<file path="config.mk">
export PLATFORM = ihp-sg13g2
export DESIGN_NAME = dsa_fetch_arbiter
export DESIGN_NICKNAME = d
export VERILOG_FILES = /design/src/rtl/dsa_fetch_arbiter.sv
export SDC_FILE = /design/constraint.sdc
export NUM_CORES = 1
export LEC_CHECK = 0
export ABC_AREA = 1
export ABC_CLOCK_PERIOD_IN_PS = 1950
export BUFFER_PORTS_ARGS = -buffer_cell sg13g2_buf_2
export CAP_MARGIN = 30
export CORE_MARGIN = 20
export CORE_UTILIZATION = 39
export CTS_CLUSTER_DIAMETER = 80
export DETAILED_ROUTE_END_ITERATION = 8
export GPL_ROUTABILITY_DRIVEN = 0
export PLACE_DENSITY = 0.66
export RECOVER_POWER = 25
export SLEW_MARGIN = 20
export SYNTH_ARGS = -nofsm -noshare
export SYNTH_HDL_FRONTEND = slang
export SYNTH_SLANG_ARGS = --single-unit
</file>
<file path="constraint.sdc">
create_clock -name clk -period 1.95 [get_ports clk]
set_clock_uncertainty 0.1 [all_clocks]
set_input_delay 0.195 -clock clk [delete_from_list [all_inputs] [get_ports clk]]
set_output_delay 0.195 -clock clk [all_outputs]
set_load 0.02 [all_outputs]
</file>
<file path="src/rtl/dsa_fetch_arbiter.sv">
`default_nettype none
// ============================================================================
// Module      : dsa_fetch_arbiter
// Description : Round-robin arbiter that shares one pixel-fetch unit between
//               N_REQ interpolation lanes. It queues one request per lane,
//               issues one fetch at a time and returns a one-cycle done pulse
//               to the lane that owns the fetch.
// Revision    : 1.0 - initial release
// ============================================================================
module dsa_fetch_arbiter #(
    parameter int N_REQ   = 4,
    parameter int COORD_W = 16
) (
    input  logic                       clk,
    input  logic                       rst_n,
    input  logic                       enable,
    input  logic [N_REQ-1:0]           req_i,
    input  logic [N_REQ*COORD_W-1:0]   req_x_i,
    input  logic [N_REQ*COORD_W-1:0]   req_y_i,
    output logic [N_REQ-1:0]           done_o,
    output logic                       fetch_req,
    output logic [COORD_W-1:0]         fetch_x,
    output logic [COORD_W-1:0]         fetch_y,
    input  logic                       fetch_done,
    output logic [$clog2(N_REQ)-1:0]   owner,
    output logic [N_REQ-1:0]           pending_o,
    output logic                       overrun,
    output logic                       busy
);

    localparam int c_OWNER_W = $clog2(N_REQ);

    typedef enum logic [1:0] {
        ST_IDLE    = 2'd0,
        ST_ISSUE   = 2'd1,
        ST_WAIT    = 2'd2,
        ST_RESPOND = 2'd3
    } state_t;

    state_t                 state_q, state_d;
    logic [N_REQ-1:0]       pending_q, pending_d;
    logic [COORD_W-1:0]     x_q [N_REQ];
    logic [COORD_W-1:0]     x_d [N_REQ];
    logic [COORD_W-1:0]     y_q [N_REQ];
    logic [COORD_W-1:0]     y_d [N_REQ];
    logic [c_OWNER_W-1:0]   rr_ptr_q, rr_ptr_d;
    logic [c_OWNER_W-1:0]   owner_q, owner_d;
    logic [N_REQ-1:0]       done_q, done_d;
    logic                   fetch_req_q, fetch_req_d;
    logic [COORD_W-1:0]     fetch_x_q, fetch_x_d;
    logic [COORD_W-1:0]     fetch_y_q, fetch_y_d;
    logic                   overrun_q, overrun_d;
    logic                   busy_q, busy_d;

    logic [N_REQ-1:0]       w_clear;
    logic [c_OWNER_W:0]     w_sum;
    logic                   w_grant_vld;
    logic [c_OWNER_W-1:0]   w_grant_idx;
    logic [c_OWNER_W:0]     w_owner_inc;

    // Round-robin search: first pending lane starting at rr_ptr, wrapping.
    always_comb begin
        w_grant_vld = 1'b0;
        w_grant_idx = '0;
        w_sum       = '0;
        for (int i = 0; i < N_REQ; i++) begin
            w_sum = {1'b0, rr_ptr_q} + (c_OWNER_W+1)'(i);
            if (w_sum >= (c_OWNER_W+1)'(N_REQ)) begin
                w_sum = w_sum - (c_OWNER_W+1)'(N_REQ);
            end
            if (!w_grant_vld && pending_q[w_sum[c_OWNER_W-1:0]]) begin
                w_grant_vld = 1'b1;
                w_grant_idx = w_sum[c_OWNER_W-1:0];
            end
        end
    end

    // Request capture; a request arriving as its own lane is retired is
    // accepted (set wins) rather than flagged as an overrun.
    always_comb begin
        w_clear = '0;
        if (state_q == ST_RESPOND) begin
            w_clear[owner_q] = 1'b1;
        end
        pending_d = pending_q & ~w_clear;
        overrun_d = overrun_q;
        x_d       = x_q;
        y_d       = y_q;
        for (int k = 0; k < N_REQ; k++) begin
            if (req_i[k]) begin
                if (!pending_q[k] || w_clear[k]) begin
                    pending_d[k] = 1'b1;
                    x_d[k]       = req_x_i[k*COORD_W +: COORD_W];
                    y_d[k]       = req_y_i[k*COORD_W +: COORD_W];
                end else begin
                    overrun_d    = 1'b1;
                end
            end
        end
    end

    // Grant state machine next-state and registered-output decode.
    always_comb begin
        state_d     = state_q;
        owner_d     = owner_q;
        rr_ptr_d    = rr_ptr_q;
        fetch_x_d   = fetch_x_q;
        fetch_y_d   = fetch_y_q;
        w_owner_inc = {1'b0, owner_q} + (c_OWNER_W+1)'(1);
        case (state_q)
            ST_IDLE: begin
                if (enable && w_grant_vld) begin
                    state_d   = ST_ISSUE;
                    owner_d   = w_grant_idx;
                    fetch_x_d = x_q[w_grant_idx];
                    fetch_y_d = y_q[w_grant_idx];
                end
            end
            ST_ISSUE: begin
                // A completion in the issue cycle counts as an immediate reply.
                state_d = fetch_done ? ST_RESPOND : ST_WAIT;
            end
            ST_WAIT: begin
                if (fetch_done) begin
                    state_d = ST_RESPOND;
                end
            end
            ST_RESPOND: begin
                state_d = ST_IDLE;
                if (w_owner_inc >= (c_OWNER_W+1)'(N_REQ)) begin
                    rr_ptr_d = '0;
                end else begin
                    rr_ptr_d = w_owner_inc[c_OWNER_W-1:0];
                end
            end
            default: begin
                state_d = ST_IDLE;
            end
        endcase

        fetch_req_d = (state_d == ST_ISSUE);
        done_d      = '0;
        if (state_d == ST_RESPOND) begin
            done_d[owner_d] = 1'b1;
        end
        busy_d      = (state_d != ST_IDLE) || (pending_d != '0);
    end

    // All state and registered outputs; reset abandons any fetch in flight.
    always_ff @(posedge clk or negedge rst_n) begin
        if (!rst_n) begin
            state_q     <= ST_IDLE;
            pending_q   <= '0;
            rr_ptr_q    <= '0;
            owner_q     <= '0;
            done_q      <= '0;
            fetch_req_q <= 1'b0;
            fetch_x_q   <= '0;
            fetch_y_q   <= '0;
            overrun_q   <= 1'b0;
            busy_q      <= 1'b0;
            for (int k = 0; k < N_REQ; k++) begin
                x_q[k] <= '0;
                y_q[k] <= '0;
            end
        end else begin
            state_q     <= state_d;
            pending_q   <= pending_d;
            rr_ptr_q    <= rr_ptr_d;
            owner_q     <= owner_d;
            done_q      <= done_d;
            fetch_req_q <= fetch_req_d;
            fetch_x_q   <= fetch_x_d;
            fetch_y_q   <= fetch_y_d;
            overrun_q   <= overrun_d;
            busy_q      <= busy_d;
            for (int k = 0; k < N_REQ; k++) begin
                x_q[k] <= x_d[k];
                y_q[k] <= y_d[k];
            end
        end
    end

    assign done_o    = done_q;
    assign fetch_req = fetch_req_q;
    assign fetch_x   = fetch_x_q;
    assign fetch_y   = fetch_y_q;
    assign owner     = owner_q;
    assign pending_o = pending_q;
    assign overrun   = overrun_q;
    assign busy      = busy_q;

endmodule
`default_nettype wire
</file>
[Word-level counts from Yosys, hierarchy flattened]
Cells that the tools add are included.
W data, S select, Z words.
Storage, ports and cells
  word-level logic and storage cells: 129
  register bits: 177
  output and inout bits: 45
Operators by class
  add/subtract/negate cells: 8
  muxes and demuxes: 55
  $lt $le $gt $ge: 14
  bitwise logic cells: 3
  reduce and logical (&&, ||, !) cells: 26
  equal/unequal tests: 5
Operator list (count)
  $bmux W16 S2: 2
  $mux W16: 4
  $mux W1: 27
  $mux W2: 13
  $lt A2 B3 Y1 const B: 6
  $ge A3 B3 Y1 const B: 5
  $reduce_and A2 Y1: 5
  $bmux W1 S2: 4
  $mux W4: 2
  $pmux W2 S4: 1
  $sub A2 B1 Y2 const B: 4
  $logic_not A1 Y1: 7
  $add A2 B1 Y3 const B: 2
  $add A2 B2 Y3 const B: 2
  $eq A2 B2 Y1 const B: 3
  $logic_and A1 B1 Y1: 6
  $logic_or A1 B1 Y1: 5
  $and A4 B4 Y4: 1
  $demux W1 S2: 2
  $eq A2 B1 Y1 const B: 2
  $ge A2 B1 Y1 const B: 2
  $not A4 Y4: 1
  $reduce_bool A4 Y1: 1
  $ge A2 B3 Y1 const B: 1
  other kinds (3): 3

[Depth between registers and ports, before layout]
Gate-level depths: netlist of the first run.
  depth in word-level cells: 22
  mapped depth: 17

[Worst setup path after synthesis of the first run]
Ideal clock, no wire load.
  path kind: register -> register
  start point: register rr_ptr_q[0]
  end point: register fetch_y_q[0], in the netlist fetch_y[0]
  cell stages (with the launch flop): 16
  clock period less this slack: 1.461 ns
  setup slack: 0.489 ns
  data required time: 1.725 ns
  data arrival time: 1.236 ns
  buffers on the path: 4
  cell sequence: dfrbpq_1 > buf_16 > inv_8 > nand2_1 > nand2_2 > nand2_1 > nand2_2 > o21ai_1 > buf_8 > nand2_2 > buf_16 > inv_16 > buf_16 > nand2_2 > nand3_1 > nand3_1
On the way
  longest elaborated chain between the ends: 18
Ends and longest elaborated chain
  start: declaration: line 46  | logic [c_OWNER_W-1:0] rr_ptr_q, rr_ptr_d;
  start signal: assignment: line 169  | rr_ptr_q <= rr_ptr_d;
  branches (longest 18 deep; another with $add A2 B1 Y3)
  end signal: assignment: line 174  | fetch_y_q <= fetch_y_d;
  end: declaration: line 51  | logic [COORD_W-1:0] fetch_y_q, fetch_y_d;
Several ways; the timed one is not identified. The select of a mux whose other input is x is not followed.
A chain may end at the register's enable or synchronous reset.

[Worst setup path in the final report of the first run]
  start point: register pending_q[3], in the netlist pending_o[3]
  end point: register fetch_x_q[2], in the netlist fetch_x[2]
On the way
  longest elaborated chain between the ends: 16
Ends and longest elaborated chain
  start: declaration: line 41  | logic [N_REQ-1:0] pending_q, pending_d;
  start signal: assignment: line 168  | pending_q <= pending_d;
  $bmux W1 S2: line 71  | if (!w_grant_vld && pending_q[w_sum[c_OWNER_W-1:0]]) begin
  $mux W1 (implied by the code): line 71
  $mux W1: line 71
  $logic_not A1 Y1: line 71
  $logic_and A1 B1 Y1: line 71
  $mux W1: line 71
  $logic_not A1 Y1: line 71
  $logic_and A1 B1 Y1: line 71
  $mux W1: line 71
  $logic_not A1 Y1: line 71
  $logic_and A1 B1 Y1: line 71
  $mux W2: line 71
  $not A2 Y3 (implied by the code): line 115  | fetch_x_d = x_q[w_grant_idx];
  $bmux W16 S2: line 115
  $mux W16 (implied by the code) (2 in a row): line 115
  end signal: assignment: line 173  | fetch_x_q <= fetch_x_d;
  end: declaration: line 50  | logic [COORD_W-1:0] fetch_x_q, fetch_x_d;
Several ways; a longest one is shown, not always the timed one. The select of a mux whose other input is x is not followed.

==> out/summary.md, run 1 <==
### Worst setup path
• **Worst Setup Path Type** reg2reg
• **Startpoint Class** register
• **signal arrival time at the worst endpoint** 1970 ps
• **category of the worst setup path capture point** register
• **required time of the critical path** 2100 ps
• **CP max FO** 8

### Floorplan
• **io pins** 181
• **die height** 238 microns
• **Die Wd** 238 microns
• **core region area** 38200 sq um
• **number of tapcells** 0
• **number of placement rows** 51
• **Initial Util** 40.2%
• **area of the die** 56900 sq um

### Finish
• **ratio of cells with drive above 1 in the final layout** 25.2%
• **Area Overhead vs Synth** 36.1%
• **number of fillers in the final layout** 2041
• **Ant. Diodes** 0
• **NumNets Final** 1362

### CTS
• **clock sinks** 177
• **clock transition at the register clock pins on the worst setup and hold paths after CTS** 30 ps
• **buffers from clock root to sink, at most** 3
• **clock root buffer** buf_8
• **# H-tree levels** 5
• **TritonCTS buffer count** 49
• **clock network latency to the later pin of the worst-skew pair** 370 ps
• **clock tree from TritonCTS** done

### Synth
• **top cell type by total area after synthesis** dfrbpq_1
• **synthesized cell area** 15400 sq um
• **largest cells by area after synthesis** dfrbpq_1 (56%), mux2_1 (11%), nand3_1 (6.7%), nand2_1 (5.0%), nand2b_1 (3.6%)
• **area share of the largest cell type after synthesis** 56.4%
• **syn nets** 933
• **most common cell in the synthesized netlist** dfrbpq_1
• **mean post-synth cell area** 19.3 sq um
• **Mapped Cells** 797
• **Unique masters post-synth** 27
• **number of warnings reported in the yosys synthesis log** 1
• **most frequent cells after synthesis** dfrbpq_1 (177), nand3_1 (114), nand2_1 (105)
• **#FFs+latches synth** 177
• **most used flip-flop cell after synthesis** dfrbpq_1
• **sequential cell area fraction in the yosys report** 56.4%

### Status
• **violations in the final reports** fanout limit
• **result of the run** complete, but fails checks

### Detailed routing
• **wire length after detailed routing** 35900 microns
• **Metal4 Wirelength** 816 microns
• **highest metal used** Metal4
• **mean routed wirelength per cell** 28.9 microns
• **Metal3 wire len** 15200 microns
• **Detailed Routing Iterations Pass 1** 4
• **Metal2 wire length** 19800 microns
• **DRT antenna net count** 0
• **vias** 6871
• **final routed DRC violation total** 0
• **number of DRC markers in iteration 0** 376
• **vias per inst** 5.55

### Timing
• **worst-case headroom to the max-slew limit** 87.5%
• **final count of hold timing violations** 0
• **final period demand of the worst path** 1820 ps
• **maximum frequency from static timing analysis** 0.550 GHz
• **slew of the pin with the lowest slew margin** 313 ps
• **Worst Hold Margin** 157 ps
• **accumulated negative setup slack** 0 ps
• **total of endpoints with negative setup slack in the final report** 0
• **pins over their fanout limit** 1
• **part of the cycle the worst path needs** 93.3%
• **Slew Viols, Final** 0

### Global routing
• **largest net degree at the start of global routing** 17
• **wire length of the first global-routing pass** 53400 microns
• **vias in the first global route** 7427
• **Global Route Usage Sum** 8.19%
• **number of antenna violations at the first check in global routing** 0
• **total congestion overflow** 0

### Placement
• **Detail Placement HPWL** 26800 microns
• **# port buffers** 180

### Power and ir drop
• **power density of the placed cells** 799 nW/um^2
• **Leakage** 1260 nW
• **Final Total Pwr** 16.7 mW
• **maximum VDD drop** 13.8 mV

### Job
• **number of violations of the max-capacitance limit** 0

### Worst hold path
• **class of the most critical hold timing path** in2reg

state kept, by name, summed over array words and instances (netlist names):
register,cells
x_q,64
y_q,64
fetch_x,16
fetch_y,16
done_o,4
pending_o,4
owner,2
rr_ptr_q,2
state_q,2
busy,1
fetch_req,1
overrun,1
cell type report:
cell class / count / area [sq um] / share of cell area (%)
Sequential cell: 177 / 8670 / 41.5
Clock buffer: 49 / 1500 / 7.19
Clock inverter: 15 / 81.6 / 0.390
Inverter: 53 / 336 / 1.61
Multi-Input combinational cell: 521 / 5580 / 26.7
Timing Repair Buffer: 424 / 4740 / 22.7
what timing repair did:
action                                  CTS  global route
endpoints found under the hold margin   139             0
endpoints found under the setup margin    0            33
setup buffers                             0             4
gates resized for setup                   0             3
hold buffers                            133             0
where the power goes:
part,internal [mW],switching (mW),total [mW]
Combinational,2.59,2.74,5.33
Sequential,7.18,0.532,7.71
Clock,2.46,1.21,3.67
Total,12.2,4.48,16.7
routing by layer:
| metal | global-route usage, % | vias to the layer above |
|---|---|---|
| Metal5 | 0 | - |
| Metal4 | 0.0836 | 0 |
| Metal3 | 12.7 | 116 |
| Metal2 | 20.9 | 3121 |
| Metal1 | - | 3634 |
path summary, 6_finish.rpt:
check                             startpoint    endpoint  slack [ps]  cells past startpoint
worst max-delay path            pending_o[3]  fetch_x[2]         130                     12
worst min-delay path                  enable  fetch_y[0]         160                      5
worst max register to register  pending_o[3]  fetch_x[2]         130                     12
worst min register to register       x_q[50]     x_q[50]         190                      2
max in group asynchronous              rst_n     y_q[56]         830                      4
min in group asynchronous              rst_n        busy         240                      2
stage by stage:
| step | area (sq um) | util, % | std cells | setup WS (ps) |
|---|---|---|---|---|
| after detailed placement | 17100 | 44.8 | 1038 | 75.9 |
| after floorplan | 15400 | - | 797 | 489 |
| after global placement | 17100 | 44.8 | 1038 | 88.6 |
| after CTS | 20900 | 54.7 | 1235 | 64.8 |
| after global routing | 20900 | 54.7 | 1239 | -38.7 |
| final | 20900 | 54.7 | 1239 | 131 |
kinds of logic (layout without fill, tap and decap cells):
group,count (synthesis),in the layout,share of synthesized area [%]
AO/OA/AOI/OAI,42,42,2.55
XOR/XNOR,2,2,0.189
buffers and inverters,99,541,7.25
flip-flops,177,177,56.4
multiplexers,93,93,11.0
AND/OR/NAND/NOR,384,384,22.6
critical path: stages (launching register included):
cell and delay [ps]:
dfrbpq_1 220, inv_1 80, nand2_1 50, nand2_2 90, nand2_1 90, inv_1 60, nand2_1 60, nand3_1 210
buf_1 210, inv_1 200, buf_1 170, nand2_1 100, nand2_1 50
cell usage in the layout (no fill, tap or decap), types with 16 or more instances in the layout:
cell and instances:
nor2_1 41, dfrbpq_1 176, a21oi_1 24, nand2b_2 35, nand2_2 17, dlygate4sd3_1 133, buf_16 16, nand2b_1 61
o21ai_1 16, nand2_1 105, buf_1 93, nand3_1 114, buf_2 190, mux2_1 93, inv_1 65, buf_8 39
Power figures use the tool's default switching activity.
==> run 2: changes to the inputs <==
--- a/config.mk
+++ b/config.mk
@@ -10,11 +10,11 @@
 export BUFFER_PORTS_ARGS = -buffer_cell sg13g2_buf_2
 export CAP_MARGIN = 30
 export CORE_MARGIN = 20
-export CORE_UTILIZATION = 39
+export CORE_UTILIZATION = 41
 export CTS_CLUSTER_DIAMETER = 80
 export DETAILED_ROUTE_END_ITERATION = 8
 export GPL_ROUTABILITY_DRIVEN = 0
-export PLACE_DENSITY = 0.66
+export PLACE_DENSITY = 0.68
 export RECOVER_POWER = 25
 export SLEW_MARGIN = 20
 export SYNTH_ARGS = -nofsm -noshare
==> run 2 against run 1 <==
  * The run still ends with fanout limit unresolved
  * Design area fell by 0.32%
  * Critical path depth rose by 1
  * Hold slack improved by 12 ps
  * Routed wire length fell by 3.6%
  * Sequential share of layout area rose by 0.13 points
  * First-iteration DRC count fell by 19%
  * Cell count fell by 0.32%
  * Total power fell by 0.78%
  * Clock power fell by 1%
  * Largest cell class unchanged
  * Non-clock buffer count fell by 4
  * Global-route usage rose by 0.19 points
==> out/summary.md, run 2 (synthesized netlist as in run 1, its figures left out) <==
### Status
• **result of the run** complete, but fails checks
• **violations in the final reports** fanout limit

### Global routing
• **wire length of the first global-routing pass** 52000 microns, -2.7%
• **vias in the first global route** 7415, -0.16%
• **total congestion overflow** 0, unchanged
• **largest net degree at the start of global routing** 17, unchanged
• **number of antenna violations at the first check in global routing** 0, unchanged
• **Global Route Usage Sum** 8.38%, +0.19 points

### Floorplan
• **io pins** 181, unchanged
• **number of tapcells** 0, unchanged
• **die height** 234 microns, -2.1%
• **Die Wd** 234 microns, -2.1%
• **core region area** 36500 sq um, -4.6%
• **Initial Util** 42.1%, +1.9 points
• **number of placement rows** 50, -2.0%
• **area of the die** 54600 sq um, -4.1%

### Timing
• **final count of hold timing violations** 0, unchanged
• **total of endpoints with negative setup slack in the final report** 0, unchanged
• **accumulated negative setup slack** 0 ps, unchanged
• **final period demand of the worst path** 1840 ps, +20.0 ps
• **part of the cycle the worst path needs** 94.3%, +1.0 points
• **pins over their fanout limit** 1, unchanged
• **Slew Viols, Final** 0, unchanged
• **setup repair after global routing missed its margin** no
• **slew of the pin with the lowest slew margin** 431 ps, +118 ps
• **final setup margin** 111 ps, -20.0 ps
• **worst-case headroom to the max-slew limit** 82.8%, -4.7 points
• **maximum frequency from static timing analysis** 0.544 GHz, -1.1%

### Worst setup path
• **CP max FO** 8, unchanged
• **Startpoint Class** register
• **signal arrival time at the worst endpoint** 2000 ps, +30 ps
• **category of the worst setup path capture point** register
• **Worst Setup Path Type** reg2reg
• **worst-path cell chain** inv_8, nand2_2, nand2_2, inv_1, nand2_1, inv_1, nand2_1, nand3_1, buf_1, buf_1, buf_1, nand2_1, nand3_1
• **maximum cell stage delay along the critical path** 340 ps, +120 ps
• **Worst R2R Path Depth** 13, +1
• **required time of the critical path** 2110 ps, about the same
• **slowest CP cell** dfrbpq_1
• **Buf/Inv on CP** 6, +1
• **worst flop-to-flop path endpoint** fetch_x[3]
• **R2R setup slack** 110 ps, -20 ps
• **Critical R2R Launch** rr_ptr_q[0]
• **cell type group with the largest total delay on the critical path** buffers and inverters

### CTS
• **TritonCTS buffer count** 49, unchanged
• **count of cells resized by post-cts repair** 0, unchanged
• **clock transition at the register clock pins on the worst setup and hold paths after CTS** 30 ps, about the same
• **clock network latency to the later pin of the worst-skew pair** 380 ps, about the same
• **buffers from clock root to sink, at most** 3, unchanged
• **# H-tree levels** 5, unchanged
• **clock root buffer** buf_8
• **clock sinks** 177, unchanged
• **clock tree from TritonCTS** done

### Power and ir drop
• **Leakage** 1160 nW, -8.3%
• **power density of the placed cells** 795 nW/um^2, -0.47%
• **maximum VDD drop** 8.13 mV, -41%

### Finish
• **leading registers by flop count** x_q (64), y_q (64)
• **Ant. Diodes** 0, unchanged
• **most frequent cells in the layout** buf_2 (188), dfrbpq_1 (177), dlygate4sd3_1 (133)
• **number of fillers in the final layout** 1898, -7.0%
• **Area Overhead vs Synth** 35.7%
• **fin area** 20800 sq um, -0.32%
• **leading cell type in the layout, fill and taps excluded** buf_2
• **ratio of cells with drive above 1 in the final layout** 24.9%, -0.32 points
• **NumNets Final** 1358, -0.29%

### Placement
• **# port buffers** 180, unchanged
• **Detail Placement HPWL** 25800 microns, -3.7%
• **dpl ws** 71.7 ps, -4.22 ps
• **instance area after placement** 17100 sq um, -0.43%

### Detailed routing
• **mean routed wirelength per cell** 28.0 microns, -3.3%
• **Metal4 Wirelength** 762 microns, -6.6%
• **vias per inst** 5.48, -1.2%
• **wire length after detailed routing** 34600 microns, -3.6%
• **Detailed Routing Iterations Pass 1** 4, unchanged
• **number of DRC markers in iteration 0** 305, -19%
• **Metal2 wire length** 18600 microns, -5.9%
• **Metal3 wire len** 15200 microns, -0.44%
• **vias** 6767, -1.5%
• **final routed DRC violation total** 0, unchanged
• **DRT antenna net count** 0, unchanged

### Worst hold path
• **endpoint of the worst hold path** fetch_y[7]
• **count of cells along the worst hold path** 5, unchanged
• **class of the most critical hold timing path** in2reg
• **hold_sp** enable

### Job
• **number of violations of the max-capacitance limit** 0, unchanged

==> run 2: worst reg2reg max path, delay by kind of cell, from the launching register on <==
| family | cells | stage delay (ps) |
|---|---|---|
| and+or+nand+nor | 7 | 520 |
| buffers and inverters | 6 | 780 |
| DFF | 1 | 340 |
==> run 2: worst max path at each step <==
stage | start | endpoint | cells after the start
floorplan | rr_ptr_q[0] | fetch_y[0] | 15
global placement | rr_ptr_q[0] | fetch_x[4] | 11
detailed placement | rr_ptr_q[0] | fetch_x[5] | 11
CTS | rr_ptr_q[0] | fetch_x[5] | 11
global route | rr_ptr_q[0] | done_o[0] | 12
finish | rr_ptr_q[0] | fetch_x[3] | 13
==> run 2: final cells by class <==
type,count,area [sq um],share of cell area [%]
Clock inverter,15,81.6,0.392
Sequential cell,177,8670,41.6
Clock buffer,49,1500,7.22
Multi-Input combinational cell,521,5580,26.7
Inverter,53,336,1.61
Timing Repair Buffer,420,4680,22.4
==> run 2: routing by layer <==
metal   share of wire, %  vias up  GRT usage [%]
Metal1                 -     3625              -
Metal2                54     3067           20.8
Metal3                44       75           13.3
Metal4               2.2        0          0.296
Metal5                 0        -              0
==> run 2: stage by stage <==
step | hold WS, ps | total power, mW | util, % | instances
finish | 169 | 16.6 | 57.2 | 1235
global route | 165 | 17.4 | 57.2 | 1235
CTS | 129 | 16.6 | 57.1 | 1232
detailed placement | 185 | 12.8 | 46.8 | 1035
global placement | 182 | 12.7 | 46.8 | 1035
floorplan | 170 | 11.9 | - | 797
==> run 2: where the power goes <==
part | internal, mW | switching [mW]
clock network | 2.46 | 1.17
logic | 2.54 | 2.68
registers | 7.18 | 0.540
==> run 2: repair_timing <==
item                                    in CTS  in global routing
hold endpoints to repair                   139                  0
setup buffers                                0                  3
hold buffers                               133                  0
endpoints found under the setup margin       0                  7
==> run 3: changes to the inputs <==
--- a/config.mk
+++ b/config.mk
@@ -6,7 +6,7 @@
 export NUM_CORES = 1
 export LEC_CHECK = 0
 export ABC_AREA = 1
-export ABC_CLOCK_PERIOD_IN_PS = 1950
+export ABC_CLOCK_PERIOD_IN_PS = 2400
 export BUFFER_PORTS_ARGS = -buffer_cell sg13g2_buf_2
 export CAP_MARGIN = 30
 export CORE_MARGIN = 20
==> constraint.sdc (replaced) <==
create_clock -name clk -period 2.4 [get_ports clk]
set_clock_uncertainty 0.1 [all_clocks]
set_input_delay 0.24 -clock clk [delete_from_list [all_inputs] [get_ports clk]]
set_output_delay 0.24 -clock clk [all_outputs]
set_load 0.02 [all_outputs]
==> run 3 against run 2 <==
  * The run still ends with fanout limit unresolved
  * Design area shrank 0.61%
  * Largest power group unchanged
  * Sequential power decreased by 19%
  * Global-route usage about the same
  * Clock-buffer cell count stayed put
  * Clock power decreased by 18%
  * Via count grew 0.34%
  * Highest routed layer is now Metal5
  * Register-to-register slack improved by 270 ps
  * Non-clock buffer count fell by 8
  * Cell count down 0.65%
==> out/summary.md, run 3 (synthesized netlist as in run 1, its figures left out) <==
### Timing
• **final count of hold timing violations** 0, unchanged
• **pins over their fanout limit** 1, unchanged
• **final period demand of the worst path** 2020 ps, +183 ps
• **accumulated negative setup slack** 0 ps, unchanged
• **slew of the pin with the lowest slew margin** 587 ps, +156 ps
• **part of the cycle the worst path needs** 84.3%, -10 points
• **setup repair after global routing missed its margin** no
• **Slew Viols, Final** 0, unchanged
• **total of endpoints with negative setup slack in the final report** 0, unchanged
• **worst-case headroom to the max-slew limit** 76.6%, -6.2 points
• **maximum frequency from static timing analysis** 0.495 GHz, -9.1%

### Finish
• **Ant. Diodes** 0, unchanged
• **most frequent cells in the layout** buf_2 (182), dfrbpq_1 (177), dlygate4sd3_1 (133)
• **leading registers by flop count** x_q (64), y_q (64)
• **Area Overhead vs Synth** 34.9%
• **fin area** 20700 sq um, -0.61%
• **NumNets Final** 1350, -0.59%
• **final standard cell utilization of the core** 56.8%, -0.35 points
• **ratio of cells with drive above 1 in the final layout** 24.3%, -0.57 points
• **final standard cell count with taps included and fillers excluded** 1227, -0.65%
• **leading cell type in the layout, fill and taps excluded** buf_2

### Floorplan
• **number of tapcells** 0, unchanged
• **number of placement rows** 50, unchanged
• **Die Wd** 234 microns, unchanged
• **io pins** 181, unchanged
• **Initial Util** 42.1%, unchanged
• **die height** 234 microns, unchanged
• **core region area** 36500 sq um, unchanged
• **area of the die** 54600 sq um, unchanged

### Worst setup path
• **CP max FO** 8, unchanged
• **maximum cell stage delay along the critical path** 330 ps, about the same
• **category of the worst setup path capture point** register
• **required time of the critical path** 2550 ps, +440 ps
• **Worst Setup Path Type** reg2reg
• **signal arrival time at the worst endpoint** 2170 ps, +170 ps
• **worst-path cell chain** xnor2_1, nand2_2, nand2_2, o21ai_1, nand2_2, buf_4, inv_16, buf_1, buf_1, nand2b_1, nand3_1, nand3_1
• **dominant cell type by count on the critical path** nand2_2
• **slowest CP cell** dfrbpq_1
• **Startpoint Class** register

### Power and ir drop
• **register share of total power** 46.8%, +0.2 points
• **Leakage** 1170 nW, +0.88%
• **Final Total Pwr** 13.4 mW, -19%
• **share of power burned in the clock network** 22.1%, +0.2 points
• **cell internal power dissipation** 9.82 mW, -19%
• **power density of the placed cells** 646 nW/um^2, -19%
• **switching part of the total** 26.7%, +0.14 points
• **maximum VDD drop** 13.6 mV, +67%
• **sw power** 3.57 mW, -19%
• **proportion of power drawn by combinational gates** 31.1%, -0.4 points

### Global routing
• **wire length of the first global-routing pass** 52300 microns, +0.59%
• **total congestion overflow** 0, unchanged
• **number of antenna violations at the first check in global routing** 0, unchanged
• **vias in the first global route** 7428, +0.18%
• **Global Route Usage Sum** 8.40%, +0.014 points
• **largest net degree at the start of global routing** 17, unchanged

### CTS
• **# H-tree levels** 5, unchanged
• **clock sinks** 177, unchanged
• **clock tree from TritonCTS** done
• **clock transition at the register clock pins on the worst setup and hold paths after CTS** 30 ps, about the same
• **clock root buffer** buf_8
• **clock network latency to the later pin of the worst-skew pair** 370 ps, about the same
• **TritonCTS buffer count** 49, unchanged
• **buffers from clock root to sink, at most** 3, unchanged

### Job
• **number of violations of the max-capacitance limit** 0, unchanged

### Detailed routing
• **Metal3 wire len** 14900 microns, -1.8%
• **vias** 6790, +0.34%
• **Metal4 Wirelength** 618 microns, -19%
• **vias per inst** 5.53, +0.99%
• **DRT antenna net count** 0, unchanged
• **highest metal used** Metal5
• **number of DRC markers in iteration 0** 362, +19%
• **final routed DRC violation total** 0, unchanged
• **Detailed Routing Iterations Pass 1** 4, unchanged
• **Metal2 wire length** 19200 microns, +3.0%
• **wire length after detailed routing** 34700 microns, +0.47%
• **mean routed wirelength per cell** 28.3 microns, +1.1%

### Status
• **violations in the final reports** fanout limit
• **result of the run** complete, but fails checks

### Worst hold path
• **class of the most critical hold timing path** in2async

### Placement
• **instance area after placement** 16900 sq um, -0.73%
• **Cell Count Post-Placement** 1027, -0.77%
• **# port buffers** 180, unchanged
• **Detail Placement HPWL** 26000 microns, +0.61%

==> run 3: final timing paths <==
check / startpoint / end / slack, ps / cells after the start
max reg2reg: rr_ptr_q[0] / fetch_y[0] / 380 / 12
min reg2reg: x_q[46] / x_q[46] / 190 / 2
min in group clk: x_q[46] / x_q[46] / 190 / 2
min: rst_n / y_q[33] / 130 / 1
max in group asynchronous: rst_n / overrun / 1280 / 4
max: rr_ptr_q[0] / fetch_y[0] / 380 / 12
==> run 3: power by group through the flow <==
stage	registers, mW	clock network (mW)	logic (mW)
6_report	6.27	2.96	4.16
5_1_grt	6.37	3.12	4.61
4_1_cts	6.28	2.98	4.14
3_5_place_dp	6.30	0	3.97
3_3_place_gp	6.29	0	3.94
2_1_floorplan	6.28	0	3.42
==> run 3: metrics by stage <==
step	hold slack (ps)	setup WS, ps
finish	128	378
CTS	19.1	236
floorplan	170	939
global placement	182	326
detailed placement	187	246
global route	142	210
==> run 3: worst max-delay path: cells and delay by family, from the launching register on <==
kind            cells  cell delay [ps]
simple gates        6              470
compound gates      1              290
buf+inv             4              510
flops               1              330
xor+xnor            1              190
==> run 3: layer usage <==
layer	vias to the layer above	track usage, %
Metal3	101	13.1
Metal1	3597	-
Metal5	-	0
Metal2	3088	21.2
Metal4	4	0.136
==> run 3: area by class of cell <==
class                   instances  area (sq um)
repair buffers                412          4550
inverters                      53           336
multi-input cells             521          5580
fillers                      1870         15800
clock inverters                15          81.6
flip-flops and latches        177          8670
clock buffers                  49          1500
==> run 3: what timing repair did <==
| item | 4_1_cts | 5_1_grt |
|---|---|---|
| hold buffers | 133 | 0 |
| setup buffers | 0 | 3 |
| resized for setup | 0 | 0 |
| endpoints found under the hold margin | 135 | 0 |
| setup endpoints to repair | 0 | 1 |
